**config.mk**
```make
export PLATFORM = ihp-sg13g2
export DESIGN_NAME = csr_irq_unit
export DESIGN_NICKNAME = d
export VERILOG_FILES = /design/src/rtl/csr_irq_unit.sv
export SDC_FILE = /design/constraint.sdc
export NUM_CORES = 1
export LEC_CHECK = 0
export ABC_AREA = 0
export ABC_CLOCK_PERIOD_IN_PS = 1840
export BUFFER_PORTS_ARGS = -buffer_cell sg13g2_buf_4
export CAP_MARGIN = 15
export CORE_MARGIN = 25
export CORE_UTILIZATION = 35
export DETAILED_ROUTE_END_ITERATION = 8
export GPL_TIMING_DRIVEN = 0
export PLACE_DENSITY = 0.58
export SETUP_SLACK_MARGIN = 0.15
export SLEW_MARGIN = 25
export SYNTH_ARGS = -nofsm -noshare
export SYNTH_HDL_FRONTEND = slang
export SYNTH_SLANG_ARGS = --single-unit
export TNS_END_PERCENT = 20
```
**constraint.sdc**
```tcl
create_clock -name clk -period 1.84 [get_ports clk]
set_clock_uncertainty 0.1 [all_clocks]
set_input_delay 0.184 -clock clk [delete_from_list [all_inputs] [get_ports clk]]
set_output_delay 0.184 -clock clk [all_outputs]
set_load 0.02 [all_outputs]
```
**src/rtl/csr_irq_unit.sv**
```systemverilog
// csr_irq_unit: machine-mode CSR file and interrupt controller for the
// three-stage RV32 pipeline. Executes CSRRW/CSRRS/CSRRC, samples interrupt
// lines into mip, picks the highest-priority pending interrupt and drives the
// fetch PC redirect for trap entry and mret.
module csr_irq_unit #(
    parameter int NUM_PLAT_IRQ = 4,
    parameter bit HAS_COUNTERS = 1'b1
) (
    input  logic                                            clk,
    input  logic                                            rst_n,
    input  logic [11:0]                                     csr_addr,
    input  logic [1:0]                                      csr_op,
    input  logic [31:0]                                     csr_wdata,
    output logic [31:0]                                     csr_rdata,
    output logic                                            csr_illegal,
    input  logic [31:0]                                     pc_i,
    input  logic                                            instr_retire,
    input  logic                                            is_mret,
    input  logic                                            timer_irq,
    input  logic                                            sw_irq,
    input  logic                                            ext_irq,
    input  logic [((NUM_PLAT_IRQ > 0) ? NUM_PLAT_IRQ : 1)-1:0] plat_irq,
    output logic                                            redirect_valid,
    output logic [31:0]                                     redirect_pc,
    output logic                                            trap_taken
);

    localparam logic [11:0] ADDR_MSTATUS   = 12'h300;
    localparam logic [11:0] ADDR_MIE       = 12'h304;
    localparam logic [11:0] ADDR_MTVEC     = 12'h305;
    localparam logic [11:0] ADDR_MSCRATCH  = 12'h340;
    localparam logic [11:0] ADDR_MEPC      = 12'h341;
    localparam logic [11:0] ADDR_MCAUSE    = 12'h342;
    localparam logic [11:0] ADDR_MIP       = 12'h344;
    localparam logic [11:0] ADDR_MCYCLE    = 12'hB00;
    localparam logic [11:0] ADDR_MINSTRET  = 12'hB02;
    localparam logic [11:0] ADDR_MCYCLEH   = 12'hB80;
    localparam logic [11:0] ADDR_MINSTRETH = 12'hB82;

    // Platform lines occupy mip/mie bits 16 upwards.
    localparam logic [31:0] PLAT_MASK = (NUM_PLAT_IRQ == 0) ? 32'h0 :
                                        ((32'hFFFF_FFFF >> (32 - NUM_PLAT_IRQ)) << 16);
    localparam logic [31:0] IRQ_MASK  = 32'h0000_0888 | PLAT_MASK;

    // CSR read-modify-write operand combination.
    function automatic logic [31:0] csr_modify(input logic [1:0] op,
                                               input logic [31:0] old_val,
                                               input logic [31:0] operand);
        case (op)
            2'b01:   return operand;
            2'b10:   return old_val | operand;
            default: return old_val & ~operand;
        endcase
    endfunction

    // Reserved vectoring modes 2 and 3 collapse to direct mode.
    function automatic logic [31:0] mtvec_legalize(input logic [31:0] v);
        return v[1] ? {v[31:2], 2'b00} : v;
    endfunction

    function automatic logic [31:0] word_align(input logic [31:0] v);
        return v & 32'hFFFF_FFFC;
    endfunction

    // Fixed priority: external, software, timer, then platform lines lowest first.
    function automatic logic [4:0] irq_cause(input logic [31:0] p);
        logic [4:0] c;
        c = 5'd0;
        for (int i = 31; i >= 16; i--) begin
            if (p[i]) c = 5'(i);
        end
        if (p[7])  c = 5'd7;
        if (p[3])  c = 5'd3;
        if (p[11]) c = 5'd11;
        return c;
    endfunction

    logic        mst_mie_q;
    logic        mst_mpie_q;
    logic [31:0] mie_q;
    logic [31:0] mip_q;
    logic [31:0] mtvec_q;
    logic [31:0] mscratch_q;
    logic [31:0] mepc_q;
    logic [31:0] mcause_q;
    logic [63:0] mcycle_q;
    logic [63:0] minstret_q;

    logic [31:0] mstatus_rd;
    logic [31:0] rd_val;
    logic        csr_hit;
    logic        csr_we;
    logic [31:0] wr_val;
    logic [31:0] mip_next;
    logic [31:0] pend;
    logic [4:0]  cause;
    logic        irq_take;
    logic [31:0] trap_base;
    logic [31:0] trap_pc;

    assign mstatus_rd = {19'b0, 2'b11, 3'b0, mst_mpie_q, 3'b0, mst_mie_q, 3'b0};

    // Address decode and old-value read mux.
    always_comb begin
        csr_hit = 1'b1;
        rd_val  = 32'h0;
        case (csr_addr)
            ADDR_MSTATUS:   rd_val = mstatus_rd;
            ADDR_MIE:       rd_val = mie_q;
            ADDR_MTVEC:     rd_val = mtvec_q;
            ADDR_MSCRATCH:  rd_val = mscratch_q;
            ADDR_MEPC:      rd_val = mepc_q;
            ADDR_MCAUSE:    rd_val = mcause_q;
            ADDR_MIP:       rd_val = mip_q;
            ADDR_MCYCLE:    rd_val = HAS_COUNTERS ? mcycle_q[31:0]   : 32'h0;
            ADDR_MCYCLEH:   rd_val = HAS_COUNTERS ? mcycle_q[63:32]  : 32'h0;
            ADDR_MINSTRET:  rd_val = HAS_COUNTERS ? minstret_q[31:0] : 32'h0;
            ADDR_MINSTRETH: rd_val = HAS_COUNTERS ? minstret_q[63:32] : 32'h0;
            default:        csr_hit = 1'b0;
        endcase
    end

    assign csr_rdata   = (csr_op != 2'b00) ? rd_val : 32'h0;
    assign csr_illegal = (csr_op != 2'b00) && !csr_hit;
    assign csr_we      = (csr_op != 2'b00) && csr_hit;
    assign wr_val      = csr_modify(csr_op, rd_val, csr_wdata);

    // Map the raw interrupt lines onto their mip bit positions.
    always_comb begin
        mip_next     = 32'h0;
        mip_next[3]  = sw_irq;
        mip_next[7]  = timer_irq;
        mip_next[11] = ext_irq;
        for (int k = 0; k < NUM_PLAT_IRQ; k++) begin
            mip_next[16+k] = plat_irq[k];
        end
    end

    assign pend      = mip_q & mie_q;
    assign cause     = irq_cause(pend);
    assign irq_take  = rst_n && mst_mie_q && (|pend) && !is_mret;
    assign trap_base = {mtvec_q[31:2], 2'b00};
    assign trap_pc   = trap_base + ((mtvec_q[1:0] == 2'b01) ? {25'b0, cause, 2'b00} : 32'h0);

    assign trap_taken     = irq_take;
    assign redirect_valid = rst_n && (is_mret || irq_take);
    assign redirect_pc    = is_mret ? mepc_q : trap_pc;

    // mstatus MIE/MPIE: trap entry and mret take precedence over CSR writes.
    always_ff @(posedge clk or negedge rst_n) begin
        if (!rst_n) begin
            mst_mie_q  <= 1'b0;
            mst_mpie_q <= 1'b0;
        end else if (irq_take) begin
            mst_mpie_q <= mst_mie_q;
            mst_mie_q  <= 1'b0;
        end else if (is_mret) begin
            mst_mie_q  <= mst_mpie_q;
            mst_mpie_q <= 1'b1;
        end else if (csr_we && csr_addr == ADDR_MSTATUS) begin
            mst_mie_q  <= wr_val[3];
            mst_mpie_q <= wr_val[7];
        end
    end

    // Software-visible CSRs without trap side effects, plus the mip sampler.
    always_ff @(posedge clk or negedge rst_n) begin
        if (!rst_n) begin
            mie_q      <= 32'h0;
            mip_q      <= 32'h0;
            mtvec_q    <= 32'h0;
            mscratch_q <= 32'h0;
        end else begin
            mip_q <= mip_next & IRQ_MASK;
            if (csr_we && csr_addr == ADDR_MIE)      mie_q      <= wr_val & IRQ_MASK;
            if (csr_we && csr_addr == ADDR_MTVEC)    mtvec_q    <= mtvec_legalize(wr_val);
            if (csr_we && csr_addr == ADDR_MSCRATCH) mscratch_q <= wr_val;
        end
    end

    // mepc/mcause: trap entry overrides a same-cycle CSR write.
    always_ff @(posedge clk or negedge rst_n) begin
        if (!rst_n) begin
            mepc_q   <= 32'h0;
            mcause_q <= 32'h0;
        end else if (irq_take) begin
            mepc_q   <= word_align(pc_i);
            mcause_q <= {1'b1, 26'b0, cause};
        end else begin
            if (csr_we && csr_addr == ADDR_MEPC)   mepc_q   <= word_align(wr_val);
            if (csr_we && csr_addr == ADDR_MCAUSE) mcause_q <= wr_val;
        end
    end

    // 64-bit counters; a write to either half suppresses that counter's increment.
    always_ff @(posedge clk or negedge rst_n) begin
        if (!rst_n) begin
            mcycle_q   <= 64'h0;
            minstret_q <= 64'h0;
        end else if (!HAS_COUNTERS) begin
            mcycle_q   <= 64'h0;
            minstret_q <= 64'h0;
        end else begin
            if (csr_we && csr_addr == ADDR_MCYCLE)
                mcycle_q[31:0] <= wr_val;
            else if (csr_we && csr_addr == ADDR_MCYCLEH)
                mcycle_q[63:32] <= wr_val;
            else
                mcycle_q <= mcycle_q + 64'd1;

            if (csr_we && csr_addr == ADDR_MINSTRET)
                minstret_q[31:0] <= wr_val;
            else if (csr_we && csr_addr == ADDR_MINSTRETH)
                minstret_q[63:32] <= wr_val;
            else if (instr_retire && !irq_take)
                minstret_q <= minstret_q + 64'd1;
        end
    end

endmodule

```
==> summary.txt, run 1 <==
Synthesis
  – Cell type with the highest aggregate area in the netlist: dfrbpq_1
  – Count of warnings emitted by yosys: 1
  – Synthesized area: 36600 µm²
  – Post-synthesis sequential area ratio: 0.360
  – Register bit total from synthesis: 269
  – Post-Synthesis Cells: 2685
  – Yosys top cell area share: 0.360
  – Synth cell types: 38
  – Most numerous cell in the Yosys netlist: o21ai_1
  – Top cells by area, synth: dfrbpq_1 (36%), o21ai_1 (7.1%), nand3_1 (6.7%), buf_2 (4.3%), nand2_1 (4.2%)
  – Synth Area per Inst: 13.6 µm²
  – Most common library cells after synthesis: o21ai_1 (286), nand3_1 (272), dfrbpq_1 (269)
  – Main flop type after synthesis: dfrbpq_1

Routing
  – Via Count: 26.5k
  – Metal4 WL: 26.4 mm
  – Metal3 wire len: 71.8 mm
  – Vias per cell: 7.76
  – Initial drt markers: 3565
  – Drt wl/cell: 48.1 µm
  – WL Metal2: 62.5 mm
  – DRT antenna net count: 0
  – Final wirelength: 165 mm
  – DRT Pass-1 Iters: 7
  – DRC Markers: 0

GRT
  – GR Util All Layers: 0.147
  – First-pass GRT wire length: 219 mm
  – Vias in the first global route: 23.7k
  – Largest net degree at the start of global routing: 9
  – Remaining Overflow, GRT: 0
  – Initial antenna violation count: 0

Finish
  – Diode count: 0
  – Final Util: 0.506
  – Finished Cell Area: 52500 µm²
  – Share of post-route cells with drive strength above 1: 0.282
  – Layout area overhead: 43.5%
  – # nets final: 3504
  – Post-Layout Cell Count: 3420

Worst setup path
  – FF-to-FF Start: mie_q[16]
  – Critical path class: flip-flop to output pin
  – Worst-path maximum fanout: 8
  – Delay of the slowest critical-path stage: 0.18 ns
  – Crit start category: flip-flop
  – Crit end category: output pin
  – R2R depth: 18
  – RR Endpoint: minstret_q[53]
  – Req. time, crit path: 1.56 ns
  – Worst Path Arrival: 1.97 ns
  – Crit-path cells: buf_8 > a22oi_1 > buf_2 > buf_1 > nand2_2 > nand4_1 > buf_2 > and2_1 > and3_2 > buf_8 > buf_16 > buf_16 > buf_16 > buf_1 > o21ai_1 > nand3_1 > buf_4
  – CP max-delay cell: dfrbpq_1
  – Most used cell, CP: buf_16
  – Reg2reg setup slack: -0.25 ns
  – Crit path from: mie_q[17]

CTS
  – Clk root buf: buf_16
  – Clk pin slew, worst setup/hold paths: 0.02 ns
  – CTS tree: built
  – H-tree levels: 3
  – Clk buf depth: 3
  – Clock latency on the worst-skew pair: 0.29 ns
  – Sink Count: 269
  – Total CTS buffers: 43

Timing
  – Final-report hold violation count: 0
  – Worst Tran Pin Value: 0.442 ns
  – Worst setup margin: -0.414 ns
  – Period utilization: 1.22
  – Max-fanout violation count: 0
  – Final Max Slew Viols: 0
  – FMAX: 444 MHz
  – Relative slew slack: 0.824
  – RSZ-0062 raised after global routing: true
  – WHS: 0.0743 ns
  – Final Critical Period: 2.25 ns
  – Fin Setup TNS: -32.65 ns
  – Final setup vio count: 252

Place
  – GPL Wtd Cong: 0.640
  – Area after DPL: 40300 µm²
  – Pre-CTS setup slack: -1.21 ns
  – Cell count after placement: 3050
  – Final HPWL DP: 126 mm
  – Port bufs: 143

Outcome
  – Outcome: finished with violations
  – Failing checks: setup timing

Die
  – Num tapcells: 0
  – Initial Utilization: 0.353
  – Die ar.: 139000 µm²
  – # IOs: 156
  – Die H: 373 µm
  – Row cnt: 85
  – Die Wd: 373 µm
  – Core Box Area: 104000 µm²

Hold path
  – Hold_sp: pc_i[3]
  – Worst hold path depth: 4
  – Hold EP: mepc_q[3]
  – Hold Crit Class: input port to flip-flop

Pwr
  – Design Power: 16.5 mW
  – Leakage: 3730 nW
  – PwrDens: 315 nW/µm²
  – Worst IR drop on VDD: 12300 µV

Run
  – Max cap viols: 0
final cells by class:
class	instances	area, µm²
fill	5769	51200
multi-input combinational	1888	19700
sequential	269	13200
timing repair buffer	684	10400
buffer	429	6440
clock buffer	50	2250
inverter	98	548
tie	2	14.5
where the power goes:
part           internal [mW]  switching, mW
registers               8.18          0.168
logic                  0.941           1.28
clock network           3.91           2.06
total                   13.0           3.51
cell usage in the layout (no fill, tap or decap), drive strengths merged, types with 10 or more instances in the layout:
cell / count
a21o: 29
a21oi: 169
a221oi: 74
a22oi: 110
and2: 75
and3: 43
and4: 29
buf: 1127
dfrbpq: 269
dlygate4sd3: 36
inv: 98
mux2: 55
nand2: 217
nand2b: 37
nand3: 272
nand3b: 10
nand4: 118
nor2: 119
nor2b: 43
nor3: 94
nor4: 30
o21ai: 286
or2: 22
or3: 10
xnor2: 39
how the worst max path moves through the flow:
stage	end	slack (ns)
floorplan	mcycle_q[63]	0.15
global placement	minstret_q[16]	-1.61
detailed placement	mscratch_q[30]	-1.21
CTS	redirect_pc[7]	-0.42
global route	redirect_pc[7]	-0.54
finish	redirect_pc[17]	-0.41
flip-flops by register name, summed over array words and instances, names as in the netlist, 7 cells and up:
signal	cells
mcause_q	32
mie_q	7
mip_q	7
minstret_q	64
mscratch_q	32
mtvec_q	31
mepc_q	30
mcycle_q	64
cells by family after synthesis:
kind of cell / after synthesis / share of synthesized area
simple gates: 1125 / 0.288
other cells: 1 / 0.000198
buf+inv: 527 / 0.123
flops: 269 / 0.360
compound gates: 668 / 0.185
xor+xnor: 40 / 0.0159
mux: 55 / 0.0273
per-layer routing:
metal   vias up  share of wire  track usage
Metal1    11200              -            -
Metal5        -          0.023      0.00613
Metal4      266           0.16       0.0392
Metal3     2715           0.44        0.236
Metal2    12400           0.38        0.317
worst max-delay path: cells and delay by family, from the launching register on:
kind / cells / cell delay, ns
flip-flops: 1 / 0.18
buffers and inverters: 10 / 0.87
AO/OA/AOI/OAI: 2 / 0.15
AND/OR/NAND/NOR: 5 / 0.48
what timing repair did:
action                                 CTS  global route
hold buffers                            36             0
pin swaps                              189           229
endpoints found under the hold margin   36             0
setup endpoints to repair              327           326
gates resized for setup                620           415
setup buffers                          177           108
cloned                                   0             0
Power figures use the tool's default switching activity.
==> inputs of run 2 (changes only) <==
- ABC_CLOCK_PERIOD_IN_PS: 1840 -> 1900
- CORE_MARGIN: 25 -> 30
- PLACE_DENSITY: 0.58 -> 0.6
- SLEW_MARGIN: 25 -> 30
- clock period: 1.84 -> 1.9 ns (I/O delays scaled with it)
==> summary.txt, run 2 (synthesized netlist as in run 1, its figures left out) <==
CTS
  – Clk pin slew, worst setup/hold paths: 0.02 ns
  – H-tree levels: 3
  – CTS tree: built
  – Clk root buf: buf_16
  – Sink Count: 269
  – Total CTS buffers: 43
  – Clk buf depth: 3
  – Clock latency on the worst-skew pair: 0.29 ns

Pwr
  – Leakage: 3740 nW
  – Seq pwr share: 0.507
  – Internal power: 12.6 mW
  – Worst IR drop on VDD: 10500 µV
  – Switching Share: 0.211
  – Clock share of power: 0.361
  – Comb pwr share: 0.132
  – PwrDens: 308 nW/µm²
  – Switching power: 3.36 mW

Outcome
  – Failing checks: setup timing
  – Outcome: finished with violations

Hold path
  – Hold Crit Class: input port to flip-flop

Routing
  – Drt wl/cell: 47.4 µm
  – DRC Markers: 0
  – Initial drt markers: 3610
  – Metal3 wire len: 72.3 mm
  – DRT Pass-1 Iters: 5
  – Metal4 WL: 25.9 mm
  – Via Count: 26.5k
  – Final wirelength: 163 mm
  – DRT antenna net count: 0
  – Vias per cell: 7.73
  – WL Metal2: 60.4 mm

Place
  – Final HPWL DP: 126 mm
  – GPL Wtd Cong: 0.610
  – Cell count after placement: 3049
  – Port bufs: 143
  – Area after DPL: 40300 µm²

Timing
  – Worst Tran Pin Value: 0.433 ns
  – Final Max Slew Viols: 0
  – Final setup vio count: 209
  – Max-fanout violation count: 0
  – Final-report hold violation count: 0
  – Fin Setup TNS: -22.66 ns
  – FMAX: 435 MHz
  – Worst setup margin: -0.397 ns
  – Relative slew slack: 0.827
  – Final Critical Period: 2.30 ns
  – Period utilization: 1.21
  – WHS: 0.0803 ns
  – RSZ-0062 raised after global routing: true

Worst setup path
  – Delay of the slowest critical-path stage: 0.19 ns
  – CP max-delay cell: dfrbpq_2
  – Worst Path Arrival: 2.01 ns
  – CP top delay family: buffers and inverters
  – Critical path class: flip-flop to output pin
  – Worst-path maximum fanout: 6
  – Crit-path cells: a22oi_1 > buf_2 > and2_1 > buf_8 > nand2b_1 > a221oi_1 > buf_2 > nand3_1 > buf_4 > buf_8 > buf_16 > nand3_1 > nand4_1 > buf_4
  – Crit end category: output pin
  – Critical path buffers and inverters: 7
  – Crit start category: flip-flop
  – Req. time, crit path: 1.61 ns

Die
  – Die ar.: 147000 µm²
  – Num tapcells: 0
  – Die Wd: 383 µm
  – Initial Utilization: 0.353
  – # IOs: 156
  – Die H: 383 µm
  – Core Box Area: 104000 µm²
  – Row cnt: 85

Finish
  – Most frequent cells in the layout: buf_1 (402), o21ai_1 (286), nand3_1 (272)
  – Post-Layout Cell Count: 3430
  – # nets final: 3514
  – Finished Cell Area: 51800 µm²
  – Biggest regs: mcycle_q x64, minstret_q x64
  – Most common cell after layout, fill and taps aside: buf_1
  – Final Util: 0.500
  – Share of post-route cells with drive strength above 1: 0.273
  – Layout area overhead: 41.8%
  – Diode count: 0

GRT
  – Remaining Overflow, GRT: 0
  – GR Util All Layers: 0.136
  – First-pass GRT wire length: 217 mm
  – Vias in the first global route: 23.8k
  – Initial antenna violation count: 0
  – Largest net degree at the start of global routing: 9

Run
  – Max cap viols: 0
==> run 2: cell count changes in the layout (fill, tap and decap cells not counted), moves of 2 or more <==
cell,before,now
and2_1,63,66
buf_16,129,114
and2_2,12,9
inv_2,2,0
nand2_2,31,27
buf_1,378,402
buf_2,202,200
a21oi_1,128,133
buf_4,202,217
a21oi_2,41,36
buf_8,216,205
nand2_1,186,190
==> run 2: path summary, 6_finish.rpt <==
| kind | startpoint | endpoint | slack [ns] | cells after the start |
|---|---|---|---|---|
| setup / recovery | mip_q[11] | redirect_pc[13] | -0.40 | 14 |
| hold / removal | pc_i[16] | mepc_q[16] | 0.08 | 3 |
| setup reg to reg | mip_q[11] | minstret_q[20] | -0.13 | 18 |
| hold reg to reg | mscratch_q[8] | mscratch_q[8] | 0.18 | 2 |
| max in group asynchronous | rst_n | mcycle_q[3] | 0.42 | 5 |
| min in group asynchronous | rst_n | mcause_q[30] | 0.26 | 2 |
==> run 2: power groups by stage <==
stage          registers [mW]  logic (mW)  clock network, mW
4_1_cts                  8.07        1.87               5.69
6_report                 8.08        2.11               5.76
3_3_place_gp             8.15        1.53                  0
3_5_place_dp             8.12        1.62                  0
5_1_grt                  8.09        2.19               5.90
2_1_floorplan            8.04       0.813                  0
==> run 2: worst reg2reg max path, stage by stage, from the launching register on <==
cell and delay, ns:
dfrbpq_2 0.19, a22oi_1 0.08, buf_2 0.11, buf_1 0.08, buf_1 0.06, buf_1 0.06, buf_1 0.07, nand4_1 0.18
buf_1 0.12, a21oi_2 0.15, buf_8 0.14, buf_16 0.08, nand2_2 0.05, buf_8 0.11, buf_16 0.09, buf_16 0.08
nor2_1 0.06, a22oi_1 0.07, o21ai_1 0.05
==> run 2: final cells by class <==
cell class                 instances  area [µm²]
tie                                2        14.5
sequential                       269       13200
buffer                           429        6020
timing repair buffer             694       10200
inverter                          98         550
fill                            5830       51800
clock buffer                      50        2250
multi-input combinational       1888       19600
==> run 2: metal layers <==
metal   global-route usage  vias up  part of all wire
Metal3               0.223     2647              0.44
Metal4              0.0366      291              0.16
Metal1                   -    11200                 -
Metal2               0.286    12400              0.37
Metal5             0.00798        -             0.024
==> run 2: stage by stage <==
stage | power, mW | setup WS (ns)
after floorplan | 8.86 | 0.199
after global placement | 9.68 | -1.74
after detailed placement | 9.74 | -1.12
after CTS | 15.6 | -0.410
after global routing | 16.2 | -0.541
final | 15.9 | -0.397
==> run 2: repair_timing <==
item | 4_1_cts | 5_1_grt
pin swaps | 167 | 214
setup endpoints to repair | 327 | 327
resized for setup | 552 | 404
setup buffers | 207 | 90
endpoints found under the hold margin | 35 | 0
hold buffers | 35 | 0
